[src/rtl/mvm_engine.sv]
`default_nettype none
// +--------------------------------------------------------------------------+
// | mvm_engine                                                               |
// | 4x4 matrix-vector multiply accelerator fed by a one-read-per-cycle port.  |
// | Revision: 1.0                                                            |
// +--------------------------------------------------------------------------+
module mvm_engine #(
  parameter int DW = 16,
  parameter int AW = 16
) (
  input  logic          clk,
  input  logic          rst_n,
  input  logic          acc_start,
  input  logic [AW-1:0] mbase,
  input  logic [AW-1:0] vbase,
  output logic          mem_re,
  output logic [AW-1:0] mem_addr,
  input  logic [DW-1:0] mem_rdata,
  input  logic [1:0]    dic_idx,
  output logic [DW-1:0] dic_data,
  output logic [DW-1:0] hs_data,
  output logic          busy
);

  typedef enum logic [1:0] {
    IDLE  = 2'd0,
    RUN   = 2'd1,
    DRAIN = 2'd2,
    DONE  = 2'd3
  } state_t;

  localparam logic [4:0] c_vec_len    = 5'd4;
  localparam logic [4:0] c_last_issue = 5'd19;

  state_t        r_state;
  state_t        w_state_nxt;
  logic [4:0]    r_cnt;
  logic [AW-1:0] r_mbase;
  logic [AW-1:0] r_vbase;
  logic [DW-1:0] r_vec [4];
  logic [DW-1:0] r_res [4];
  logic          r_done;
  logic          r_err;
  logic          r_pend_vld;
  logic [4:0]    r_pend_k;

  logic          w_accept;
  logic          w_busy;
  logic          w_mem_re;
  logic [AW-1:0] w_addr;
  logic [3:0]    w_mat_k;
  logic [1:0]    w_row;
  logic [1:0]    w_col;
  logic [DW-1:0] w_prod;
  logic [DW-1:0] w_sum;

  always_ff @(posedge clk or negedge rst_n) begin
    if (!rst_n) begin
      r_state <= IDLE;
    end else begin
      r_state <= w_state_nxt;
    end
  end

  always_comb begin
    w_state_nxt = r_state;
    w_accept    = 1'b0;
    w_busy      = 1'b1;
    w_mem_re    = 1'b0;
    w_addr      = '0;
    case (r_state)
      IDLE: begin
        w_busy = 1'b0;
        if (acc_start) begin
          w_accept    = 1'b1;
          w_state_nxt = RUN;
        end
      end
      RUN: begin
        w_mem_re = 1'b1;
        // First four issues fetch the vector, the remaining sixteen walk the matrix row-major.
        if (r_cnt < c_vec_len) begin
          w_addr = r_vbase + AW'(r_cnt);
        end else begin
          w_addr = r_mbase + AW'(r_cnt - c_vec_len);
        end
        if (r_cnt == c_last_issue) begin
          w_state_nxt = DRAIN;
        end
      end
      DRAIN: w_state_nxt = DONE;
      DONE:  w_state_nxt = IDLE;
      default: w_state_nxt = IDLE;
    endcase
  end

  always_ff @(posedge clk or negedge rst_n) begin
    if (!rst_n) begin
      r_cnt   <= '0;
      r_mbase <= '0;
      r_vbase <= '0;
      r_done  <= 1'b0;
      r_err   <= 1'b0;
    end else begin
      if (w_accept) begin
        r_cnt   <= '0;
        r_mbase <= mbase;
        r_vbase <= vbase;
        r_done  <= 1'b0;
        r_err   <= 1'b0;
      end else if (acc_start && w_busy) begin
        r_err <= 1'b1;
      end
      if (r_state == RUN) begin
        r_cnt <= (r_cnt == c_last_issue) ? 5'd0 : r_cnt + 5'd1;
      end
      if (r_state == DONE) begin
        r_done <= 1'b1;
      end
    end
  end

  // Read data returns one cycle after issue, so remember what was asked for.
  always_ff @(posedge clk or negedge rst_n) begin
    if (!rst_n) begin
      r_pend_vld <= 1'b0;
      r_pend_k   <= '0;
    end else begin
      r_pend_vld <= w_mem_re;
      r_pend_k   <= r_cnt;
    end
  end

  assign w_mat_k = 4'(r_pend_k - c_vec_len);
  assign w_row   = w_mat_k[3:2];
  assign w_col   = w_mat_k[1:0];
  assign w_prod  = mem_rdata * r_vec[w_col];
  assign w_sum   = r_res[w_row] + w_prod;

  always_ff @(posedge clk or negedge rst_n) begin
    if (!rst_n) begin
      for (int i = 0; i < 4; i++) begin
        r_vec[i] <= '0;
        r_res[i] <= '0;
      end
    end else begin
      if (w_accept) begin
        for (int i = 0; i < 4; i++) begin
          r_res[i] <= '0;
        end
      end else if (r_pend_vld) begin
        if (r_pend_k < c_vec_len) begin
          r_vec[r_pend_k[1:0]] <= mem_rdata;
        end else begin
          r_res[w_row] <= w_sum;
        end
      end
    end
  end

  assign mem_re   = w_mem_re;
  assign mem_addr = w_addr;
  assign busy     = w_busy;
  assign hs_data  = {{(DW-3){1'b0}}, r_err, r_done, w_busy};
  assign dic_data = r_res[dic_idx];

endmodule
`default_nettype wire

[config.mk]
export PLATFORM = asap7
export DESIGN_NAME = mvm_engine
export DESIGN_NICKNAME = d
export VERILOG_FILES = /design/src/rtl/mvm_engine.sv
export SDC_FILE = /design/constraint.sdc
export NUM_CORES = 1
export LEC_CHECK = 0
export BUFFER_PORTS_ARGS = -buffer_cell BUFx2_ASAP7_75t_R
export CAP_MARGIN = 10
export CORE_ASPECT_RATIO = 1.1
export CORE_MARGIN = 1
export CORE_UTILIZATION = 55
export CORNER = WC
export CTS_CLUSTER_DIAMETER = 5
export DETAILED_ROUTE_END_ITERATION = 10
export GPL_TIMING_DRIVEN = 0
export HOLD_SLACK_MARGIN = 6.0
export PLACE_DENSITY_LB_ADDON = 0.25
export SLEW_MARGIN = 20
export SYNTH_ARGS = -nofsm -noshare
export SYNTH_HDL_FRONTEND = slang
export SYNTH_SLANG_ARGS = --single-unit
[constraint.sdc]
# times in ps, capacitances in fF
create_clock -name clk -period 1870 [get_ports clk]
set_input_delay 280.5 -clock clk [delete_from_list [all_inputs] [get_ports clk]]
set_output_delay 280.5 -clock clk [all_outputs]
set_load 0.5 [all_outputs]
After elaboration in Yosys (flattened, before gate mapping)
Cells that the tools add are included.
{"block": "totals", "register_bits": 175}
{"block": "op_classes", "addsub": 6, "mul": 1, "n_lt_le_gt_ge": 8, "n_eq_ne": 7, "mux": 34, "n_bitwise": 5, "reduce_logical": 11}
{"op": "64-bit two-way mux", "n": 3}
{"op": "16-bit two-way mux", "n": 10}
{"op": "64-bit bitwise mux", "n": 2}
{"op": "16-bit binary-select mux with 2-bit select", "n": 3}
{"op": "16-bit demux with 2-bit select", "n": 2}
{"op": "16-bit adder", "n": 2}
{"op": "16-bit by 5-bit adder with 16-bit output", "n": 1}
{"op": "16-bit by 16-bit multiplier with 16-bit output", "n": 1}
{"op": "5-bit two-way mux", "n": 3}
{"op": "3-bit greater-or-equal comparator (second input constant)", "n": 4}
{"op": "2-bit inverter with 3-bit output", "n": 4}
{"op": "5-bit by 3-bit < comparator with 1-bit output (second input constant)", "n": 2}
{"op": "1-bit two-way mux", "n": 8}
{"op": "2-bit case mux with 4 select lines", "n": 1}
{"op": "2-bit nonzero test", "n": 4}
{"op": "3-bit by 1-bit < comparator with 1-bit output (second input constant)", "n": 2}
{"op": "2-bit != test (second input constant)", "n": 3}
{"op": "5-bit by 3-bit subtractor with 6-bit output (second input constant)", "n": 1}
{"op": "5-bit by 1-bit adder with 5-bit output (second input constant)", "n": 1}
{"op": "5-bit == test (second input constant)", "n": 1}
{"op": "2-bit == test (second input constant)", "n": 2}
{"op": "2-bit two-way mux", "n": 2}
{"op": "2-bit AND reduction", "n": 2}
{"op": "4-bit by 3-bit subtractor with 4-bit output (second input constant)", "n": 1}
{"op": "other kinds (5)", "n": 7}

Depth between registers and ports, before layout
Gate-level depths: netlist of run 1.
{"block": "logic_depth", "depth_word": 11, "depth_mapped": 26, "depth_no_buf": 23}

Worst setup path before layout of run 1
OpenSTA, ideal clock, no wires.
{"block": "synth_path", "path_type": "input -> register", "from": "input mem_rdata[0]", "to": "register r_res[15] (netlist bit)", "setup_ps": 41.4, "t_arrival_ps": 1436.4, "required_time_ps": 1828.6, "slack_ps": 392.2, "path_stages": 22, "cell_sequence": "BUFx2 -> BUFx2 -> BUFx2 -> AND2x2 -> FAx1 -> INVx1 -> FAx1 -> OR3x1 -> BUFx2 -> FAx1 -> XOR2x2 -> FAx1 -> OA211x2 -> AO21x1 -> OR3x1 -> AO221x1 -> AO221x1 -> AND3x1 -> MAJx2 -> MAJx2 -> XNOR2x1 -> OAI22x1"}
{"block": "synth_between", "elab_chain_cells": 6}
{"item": "from (decl)", "line_no": "18", "rtl": "input logic [DW-1:0] mem_rdata,"}
{"item": "16-bit by 16-bit multiplier with 16-bit output", "line_no": "137", "rtl": "assign w_prod = mem_rdata * r_vec[w_col];"}
{"item": "16-bit adder", "line_no": "138", "rtl": "assign w_sum = r_res[w_row] + w_prod;"}
{"item": "64-bit bitwise mux", "line_no": "155", "rtl": "r_res[w_row] <= w_sum;"}
{"item": "64-bit two-way mux", "line_no": "152", "rtl": "if (r_pend_k < c_vec_len) begin"}
{"item": "64-bit two-way mux", "line_no": "151", "rtl": "end else if (r_pend_vld) begin"}
{"item": "64-bit two-way mux", "line_no": "147", "rtl": "if (w_accept) begin"}
{"item": "to (signal, indexed assignment)", "line_no": "155"}
{"item": "to (decl)", "line_no": "41", "rtl": "logic [DW-1:0] r_res [4];"}
No other way between the ends. The select of a mux whose other input is x is not followed.
A chain may end at the register's enable or synchronous reset.

Final worst setup path of run 1
{"block": "layout_path", "from": "register r_pend_k[1]", "to": "register r_res[15] (netlist bit)"}
{"block": "layout_between", "elab_chain_cells": 11, "word_cells_on_any_way": 23}
{"item": "from (decl)", "line_no": "45", "rtl": "logic [4:0] r_pend_k;"}
{"item": "from (signal assigned)", "line_no": "130", "rtl": "r_pend_k <= r_cnt;"}
{"item": "4-bit by 3-bit subtractor with 4-bit output", "line_no": "134", "rtl": "assign w_mat_k = 4'(r_pend_k - c_vec_len);"}
{"item": "2-bit inverter with 3-bit output (not written as such)", "line_no": "137"}
{"item": "16-bit binary-select mux with 2-bit select", "line_no": "137"}
{"item": "16-bit two-way mux (not written as such) (2 in a row)", "line_no": "137"}
{"item": "16-bit by 16-bit multiplier with 16-bit output", "line_no": "137"}
{"item": "16-bit adder", "line_no": "138"}
{"item": "64-bit bitwise mux", "line_no": "155"}
{"item": "64-bit two-way mux", "line_no": "152"}
{"item": "64-bit two-way mux", "line_no": "151"}
{"item": "64-bit two-way mux", "line_no": "147"}
Several ways; a longest one is shown, not always the timed one. The select of a mux whose other input is x is not followed.

==> results of run 1 <==
==> layer usage <==
metal | share of wire [%] | global-route usage (%)
M7 | 0 | 0
M6 | 0 | 0
M5 | 2.4 | 2.69
M4 | 13 | 2.83
M3 | 52 | 25.8
M2 | 32 | 28.5
==> final cells by class <==
cell class	instances	area, µm²	share of cell area [%]
multi-input cells	1056	122	52.7
flip-flops and latches	175	66.3	28.7
plain buffers	127	10.0	4.34
tie cells	188	8.22	3.56
inverters	178	7.79	3.37
repair buffers	88	7.49	3.24
well taps	148	4.32	1.87
clock buffers	22	4.23	1.83
clock inverters	10	0.919	0.397
==> worst min path at each step <==
stage | from | endpoint | slack [ps] | depth (start not counted)
2_1_floorplan | r_res[13] | r_res[13] | 80 | 1
3_3_place_gp | r_res[2] | r_res[2] | 83 | 1
3_5_place_dp | r_res[2] | r_res[2] | 84 | 1
4_1_cts | r_res[2] | r_res[2] | 83 | 1
5_1_grt | r_res[56] | r_res[56] | 85 | 1
6_report | r_res[15] | r_res[15] | 84 | 1
==> registers in the layout, indices dropped and copies added, names as in the netlist <==
| name | flops |
|---|---|
| r_pend_vld | 1 |
| r_res | 64 |
| r_vec | 64 |
| r_mbase | 16 |
| r_done | 1 |
| r_err | 1 |
| r_cnt | 5 |
| r_vbase | 16 |
| r_pend_k | 5 |
| r_state | 2 |
==> layout by cell type, fill, tap and decap left out, types with 2 or more instances in the layout <==
cell         count
BUFx2          201
INVx1          178
DFFASRHQNx1    175
TIEHIx1        175
NAND2x1        147
AO21x1         135
AND2x2         135
FAx1            99
NOR2x1          90
OA211x2         73
OA21x2          72
OAI22x1         64
XNOR2x2         58
XOR2x2          36
OR2x2           28
OR3x1           24
BUFx10          19
XNOR2x1         17
MAJx2           16
AOI21x1         15
AND3x1          13
TIELOx1         13
OAI21x1          9
BUFx3            6
OR4x1            5
AND4x1           4
INVx3            4
BUFx12f          3
AO221x1          3
INVx5            3
OA22x2           2
AND5x1           2
AO32x1           2
INVx6            2
BUFx8            2
BUFx24           2
==> through the flow <==
step | hold WS (ps) | setup WS [ps] | util [%] | cell area (µm²)
after floorplan | 80.1 | 392 | - | 214
after global placement | 82.9 | 246 | 61.1 | 225
after global routing | 85.5 | 254 | 62.8 | 231
final | 83.7 | 314 | 62.8 | 231
after CTS | 83.3 | 314 | 62.8 | 231
after detailed placement | 83.6 | 244 | 61.4 | 226
==> critical path: cells and delay by family (launching register included) <==
kind / cells / cell delay [ps]
buffers and inverters: 5 / 218
AND/OR/NAND/NOR: 5 / 242
flip-flops: 1 / 112
AO/OA/AOI/OAI: 6 / 317
XOR/XNOR: 2 / 115
adder cells (fa/ha/maj): 6 / 506
==> logic make-up after synthesis <==
kind of cell,count (synthesis),synth area share (%)
compound gates,379,20.2
other cells,2,0.0425
fa+ha+maj,115,10.8
buf+inv,305,8.65
simple gates,451,19.3
flops,175,32.2
xor+xnor,111,8.76
==> results.yml, run 1 <==
critical_path:
  startpoint: "r_pend_k[1]"
  cp_data_required_time_ps: 1961
  critPathLaunchType: "flop"
  critical_path.max_fanout: 10
  reg2reg_from: "r_pend_k[1]"
  crit_top_cell: "FAx1"
  critPathKind: "flop to flop"
  critical_path.max_stage_delay_ps: 135
  crit_chain: "BUFx12f > BUFx2 > OA211x2 > OR2x2 > BUFx2 > AND2x2 > FAx1 > INVx1 > FAx1 > OR3x1 > BUFx2 > FAx1 > XOR2x2 > FAx1 > OA211x2 > AO21x1 > OR3x1 > AO221x1 > AO221x1 > AND3x1 > MAJx2 > MAJx2 > XNOR2x1 > OAI22x1"
  reg2reg_slack_ps: 314
  arrival_ps: 1647
  cp_slowest_cell: "FAx1"
  r2r_end: "r_res[15]"
  critPathCapture: "r_res[15]"
  cp-end-kind: "flop"
  reg2reg_depth: 24
floorplan:
  rows: 74
  core_um2: 368
  initial_core_util_pct: 56.0
  ioPinCount: 103
  die_w_um: 20.5
  die_h_um: 22.3
  dieArea_um2: 456
yosys:
  async_flop_share_pct: 100
  synth_area_leaders: "DFFASRHQNx1, FAx1, NAND2x1, AND2x2, AO21x1"
  yosys_warnings: 1
  synth_top_area_share_pct: 32.2
  ys_ff_latch: 175
  synth_area_um2: 206
  yosysMostFrequentCell: "INVx1"
  postSynthAreaPerCell_um2: 0.134
  yosysSeqAreaShare_pct: 32.2
  ys_top_cells_by_count: "INVx1, DFFASRHQNx1, NAND2x1"
  synth_area_leader_cell: "DFFASRHQNx1"
  yosys.cell_types.count: 39
  yosys_most_used_dff: "DFFASRHQNx1"
  synthCells: 1538
sta:
  finalSetupViolCount: 0
  max_clock_freq_ghz: 0.643
  fin_skew_ps: 7.92
  slew_viol_final: 0
  worst_slew_pin_slew_ps: 245
  hold_viol_final: 0
  period_needed_ps: 1556
  setup-tns-final_ps: 0
  slew_headroom_pct: 23.4
  rsz0062_at_grt: "no"
  fin_crit_sh_pct: 83.2
place:
  place_hpwl_um: 3420
  gp_congestion: 0.601
  placed_cells: 1960
  io_buffers: 85
route:
  wl_um: 4520
  drt_iter0_drc: 339
  wl_per_cell_um: 2.27
  dr.pass1.iters: 4
  routed-via-count: 14548
  antenna_left: 0
  route.m4.wl_um: 599
  drc_errors: 0
  m2_length_um: 1460
  routed_via_density: 7.30
  wl_m3_um: 2360
clock_network:
  clkTransAtPathRegs_ps: 25
  postCtsHoldBufs: 0
  ctsResizeCount: 0
  cts_sinks: 175
  root_buffer: "BUFx4"
  cts_tree: "done"
  ctsHtreeMaxLevel: 4
  postCtsSetupRepairBufs: 0
  clock_path_buffers: 2
  clk_latency_ps: 130
  numCtsBuffers: 17
global_route:
  grt_overflow: 0
  grt_usage_pct: 12.3
  grt_max_degree: 60
  grt_pass1_wl_um: 7120
  grt_pass1_vias: 13571
cells_and_area:
  nets: 1983
  drive_gt1_share_pct: 36.4
  n_antenna_cell: 0
  fill_cells: 2047
  synthToLayoutAreaGrowth_pct: 12.2
  fin_cells: 1992
flow_run:
  maxCapViolCount: 0
outcome:
  status: "finished clean"
min_path:
  hp-class: "flop to flop"
Power of run 1 is left out: the tool's default activity adds up to more than one toggle a clock period on the data nets, which glitch-free logic cannot reach.
==> inputs of run 2 (changes only) <==
==> constraint.sdc (replaced) <==
# times in ps, capacitances in fF
create_clock -name clk -period 1360 [get_ports clk]
set_input_delay 204 -clock clk [delete_from_list [all_inputs] [get_ports clk]]
set_output_delay 204 -clock clk [all_outputs]
set_load 0.5 [all_outputs]
==> run 2 against run 1 <==
The run now ends with setup timing unresolved. Maximum frequency up 10%. Register-to-register slack lost 370 ps. First-iteration DRC count grew 29%. Wire length is 3.8% higher. Die area stayed put. Largest cell class unchanged. Worst hold slack got worse by 9.5 ps. Highest routed layer is now M6. Cell count is 3.0% higher. Worst setup slack worse by 370 ps.
==> results.yml, run 2 (same netlist as run 1, synthesis figures left out) <==
global_route:
  grt_pass1_vias: 13647
  grt_overflow: 0
  grt_max_degree: 52
  grt_pass1_wl_um: 7190
  grt_usage_pct: 12.5
sta:
  slew_headroom_pct: 51.9
  period_needed_ps: 1413
  finalSetupViolCount: 8
  worst_slew_pin_slew_ps: 154
  hold_viol_final: 0
  setup_ws_ps: -53.0
  slew_viol_final: 0
  fin_crit_sh_pct: 104
  max_clock_freq_ghz: 0.708
  fin_skew_ps: 8.47
  rsz0062_at_grt: "yes"
  setup-tns-final_ps: -245
cells_and_area:
  nets: 2043
  top_regs: "r_res: 64 flops, r_vec: 64 flops"
  multi_input_area_um2: 123
  regArea_um2: 66.3
  fill_cells: 1935
  layout_common_cells: "BUFx2, INVx1, DFFASRHQNx1, TIEHIx1, NAND2x1"
  layout_commonest_cell: "BUFx2"
  final_util_pct: 64.5
  drive_gt1_share_pct: 38.7
  synthToLayoutAreaGrowth_pct: 15.1
  n_antenna_cell: 0
route:
  route.m4.wl_um: 635
  wl_m3_um: 2440
  drc_errors: 0
  wl_um: 4690
  antenna_left: 0
  dr.pass1.iters: 4
  drt_iter0_drc: 438
  routed_via_density: 7.22
  wl_per_cell_um: 2.29
  m2_length_um: 1520
  routed-via-count: 14824
clock_network:
  numCtsBuffers: 17
  cts_tree: "done"
  cts_sinks: 175
  ctsHtreeMaxLevel: 4
  postCtsHoldBufs: 0
  clk_latency_ps: 129
  clock_path_buffers: 2
  clkTransAtPathRegs_ps: 28
  root_buffer: "BUFx4"
floorplan:
  die_w_um: 20.5
  core_um2: 368
  dieArea_um2: 456
  die_h_um: 22.3
  initial_core_util_pct: 56.0
  ioPinCount: 103
  rows: 74
min_path:
  hp-class: "input pin to async pin"
critical_path:
  cp_data_required_time_ps: 1450
  critPathKind: "flop to flop"
  cp-end-kind: "flop"
  critical_path.max_fanout: 9
  arrival_ps: 1503
  reg2reg_from: "r_pend_k[1]"
  startpoint: "r_pend_k[1]"
  critPathLaunchType: "flop"
place:
  gp_congestion: 0.597
  place_hpwl_um: 3450
  io_buffers: 85
flow_run:
  maxCapViolCount: 0
outcome:
  status: "complete, but fails checks"
  violations: "setup timing"
==> run 2: changes by cell type in the layout (fill, tap and decap cells not counted), sizes merged <==
cell and delta:
BUF +57, AO21 +1, OR2 +2
==> run 2: final cells by class <==
cell class | count | share of cell area [%]
flip-flops and latches | 175 | 28.0
plain buffers | 120 | 4.15
tie cells | 188 | 3.47
repair buffers | 152 | 5.24
clock buffers | 22 | 1.81
inverters | 178 | 3.29
clock inverters | 10 | 0.387
multi-input cells | 1059 | 51.9
well taps | 148 | 1.82
==> run 2: critical path: stages (launching register included) <==
cell and delay, ps:
DFFASRHQNx1 111, BUFx12 59, BUFx12f 29, NAND2x1 11
OA211x2 58, OR2x6 50, AND2x2 38, XNOR2x2 45
XNOR2x2 57, FAx1 80, BUFx3 45, NOR2x2 19
FAx1 63, INVx1 29, FAx1 59, INVx1 30
FAx1 91, BUFx3 41, OA211x2 47, AO21x1 42
OR3x1 52, AO221x1 52, AO221x1 47, AND3x2 30
MAJx2 43, MAJx2 51, XNOR2x1 54, OAI22x1 33
==> run 2: per-layer routing <==
metal	up-vias	GRT usage [%]	part of all wire [%]
M7	-	0	0
M6	0	0	0.021
M5	4	2.44	2.0
M4	82	2.82	14
M3	1151	26.3	52
M2	8355	29.4	32
M1	5232	-	-
==> run 2: final timing paths <==
check                           cells after the start           to  slack [ps]
worst max-delay path                               27    r_res[15]         -53
worst min-delay path                                1  r_vbase[14]          74
worst max register to register                     27    r_res[15]         -53
worst min register to register                      1    r_res[48]          83
max in group asynchronous                           3    r_res[61]        1117
min in group clk                                    1    r_res[48]          83
==> run 2: repair_timing <==
action                                  CTS  global route
endpoints found under the hold margin     0             0
endpoints found under the setup margin   16            12
cloned                                    1             4
pin swaps                                33            40
setup buffers                            36            22
gates resized for setup                  12             7
==> run 2: metrics by stage <==
step	std cells	hold WS [ps]	area (µm²)	setup WS [ps]
2_1_floorplan	1724	80.1	215	-5.60
3_3_place_gp	1957	83.0	225	-145
3_5_place_dp	1960	83.1	227	-160
4_1_cts	2023	73.2	235	-49.9
5_1_grt	2052	67.7	237	-97.4
6_report	2052	74.3	237	-53.0
Power of run 2 is left out for the same reason.
==> inputs of run 3 (changes only) <==
--- a/config.mk
+++ b/config.mk
@@ -16,6 +16,7 @@
 export GPL_TIMING_DRIVEN = 0
 export HOLD_SLACK_MARGIN = 6.0
 export PLACE_DENSITY_LB_ADDON = 0.25
+export SETUP_SLACK_MARGIN = 10.0
 export SLEW_MARGIN = 20
 export SYNTH_ARGS = -nofsm -noshare
 export SYNTH_HDL_FRONTEND = slang
==> run 3 against run 2 <==
The run still ends with setup timing unresolved. Cell count fell by 0.44%. Final area about the same. Worst hold slack worse by 0.63 ps. Worst setup slack worse by 0.24 ps. Non-clock buffer count fell by 6. Via count decreased by 0.76%. Wire length down 0.83%. Die area unchanged. Register-to-register slack barely moved. Maximum frequency is essentially flat. Global-route usage grew 0.096 points. Critical endpoint is now r_res[47].
==> results.yml, run 3 (same netlist as run 1, synthesis figures left out) <==
outcome:
  status: "complete, but fails checks"
  violations: "setup timing"
cells_and_area:
  drive_gt1_share_pct: 38.4
  layout_commonest_cell: "BUFx2"
  layout_common_cells: "BUFx2, INVx1, DFFASRHQNx1, TIEHIx1, NAND2x1"
  top_regs: "r_res: 64 flops, r_vec: 64 flops"
  n_antenna_cell: 0
  final_area_um2: 237
  nets: 2034
  synthToLayoutAreaGrowth_pct: 15.1
  fin_cells: 2043
route:
  antenna_left: 0
  wl_um: 4660
  routed_via_density: 7.20
  wl_m3_um: 2450
  m2_length_um: 1520
  drt_iter0_drc: 381
  wl_per_cell_um: 2.28
  routed-via-count: 14712
  route.m4.wl_um: 597
  dr.pass1.iters: 4
  drc_errors: 0
  top_layer_used: "M6"
sta:
  hold_viol_final: 0
  fin_crit_sh_pct: 104
  period_needed_ps: 1413
  fin_skew_ps: 9.15
  worst_slew_pin_slew_ps: 246
  setup_ws_ps: -53.3
  max_clock_freq_ghz: 0.708
  finalSetupViolCount: 8
  whs_ps: 73.6
  slew_headroom_pct: 23.2
  rsz0062_at_grt: "yes"
  slew_viol_final: 0
global_route:
  grt_usage_pct: 12.6
  grt_max_degree: 56
  grt_pass1_vias: 13675
  grt_overflow: 0
  grt_pass1_wl_um: 7250
place:
  gp_congestion: 0.600
  io_buffers: 85
  place_ws_ps: -155
  placed_cells: 1960
  place_area_um2: 227
  place_hpwl_um: 3450
clock_network:
  clock_path_buffers: 2
  numCtsBuffers: 17
  root_buffer: "BUFx4"
  cts_sinks: 175
  ctsHtreeMaxLevel: 4
  clkTransAtPathRegs_ps: 28
  clk_latency_ps: 130
  cts_tree: "done"
floorplan:
  die_w_um: 20.5
  ioPinCount: 103
  core_um2: 368
  dieArea_um2: 456
  initial_core_util_pct: 56.0
  rows: 74
  die_h_um: 22.3
min_path:
  hp-class: "input pin to async pin"
critical_path:
  cp_slowest_cell: "DFFASRHQNx1"
  critPathLaunchType: "flop"
  arrival_ps: 1503
  reg2reg_depth: 28
  cp_data_required_time_ps: 1450
  critPathKind: "flop to flop"
  critical_path.max_stage_delay_ps: 101
  critical_path.max_fanout: 8
  cp-end-kind: "flop"
flow_run:
  maxCapViolCount: 0
[run 3: layout make-up]
cell class                      count  area [µm²]
Tie cell                          188        8.22
Tap cell                          148        4.32
Fill cell                        2000         131
Sequential cell                   175        66.3
Clock inverter                     10       0.933
Inverter                          178        7.81
Clock buffer                       22        4.20
Timing Repair Buffer              144        12.1
Buffer                            122        10.4
Multi-Input combinational cell   1056         123
[run 3: repair_timing]
item / 4_1_cts / 5_1_grt
pin swaps: 44 / 42
hold buffers: 0 / 0
endpoints found under the setup margin: 20 / 16
resized for setup: 22 / 7
gates cloned: 1 / 0
setup buffers: 38 / 15
[run 3: through the flow]
stage,utilization [%],setup TNS [ps]
detailed placement,61.6,-1516
global route,64.4,-649
finish,64.4,-238
CTS,64.0,-239
floorplan,-,-19.7
global placement,61.3,-1271
[run 3: worst paths after layout]
path	startpoint	to	slack (ps)
max	r_pend_k[1]	r_res[47]	-53
min	rst_n	r_vbase[15]	74
min in group clk	r_res[0]	r_res[0]	83
max in group asynchronous	rst_n	r_vec[5]	1115
max reg2reg	r_pend_k[1]	r_res[47]	-53
min reg2reg	r_res[0]	r_res[0]	83
[run 3: worst max-delay path, delay by kind of cell, from the launching register on]
kind                       cells  cell delay, ps
AOI/OAI and AO/OA              7             321
xor gates and xnor gates       4             202
adders and majority gates      5             309
buffers and inverters          8             275
DFF                            1             101
and+or+nand+nor                4             157
[run 3: routing by layer]
| layer | GRT usage, % | vias to the layer above |
|---|---|---|
| M1 | - | 5210 |
| M2 | 29.1 | 8362 |
| M3 | 26.9 | 1057 |
| M4 | 3.19 | 81 |
| M5 | 2.08 | 2 |
| M6 | 0 | 0 |
| M7 | 0 | - |
Power of run 3 is left out for the same reason.
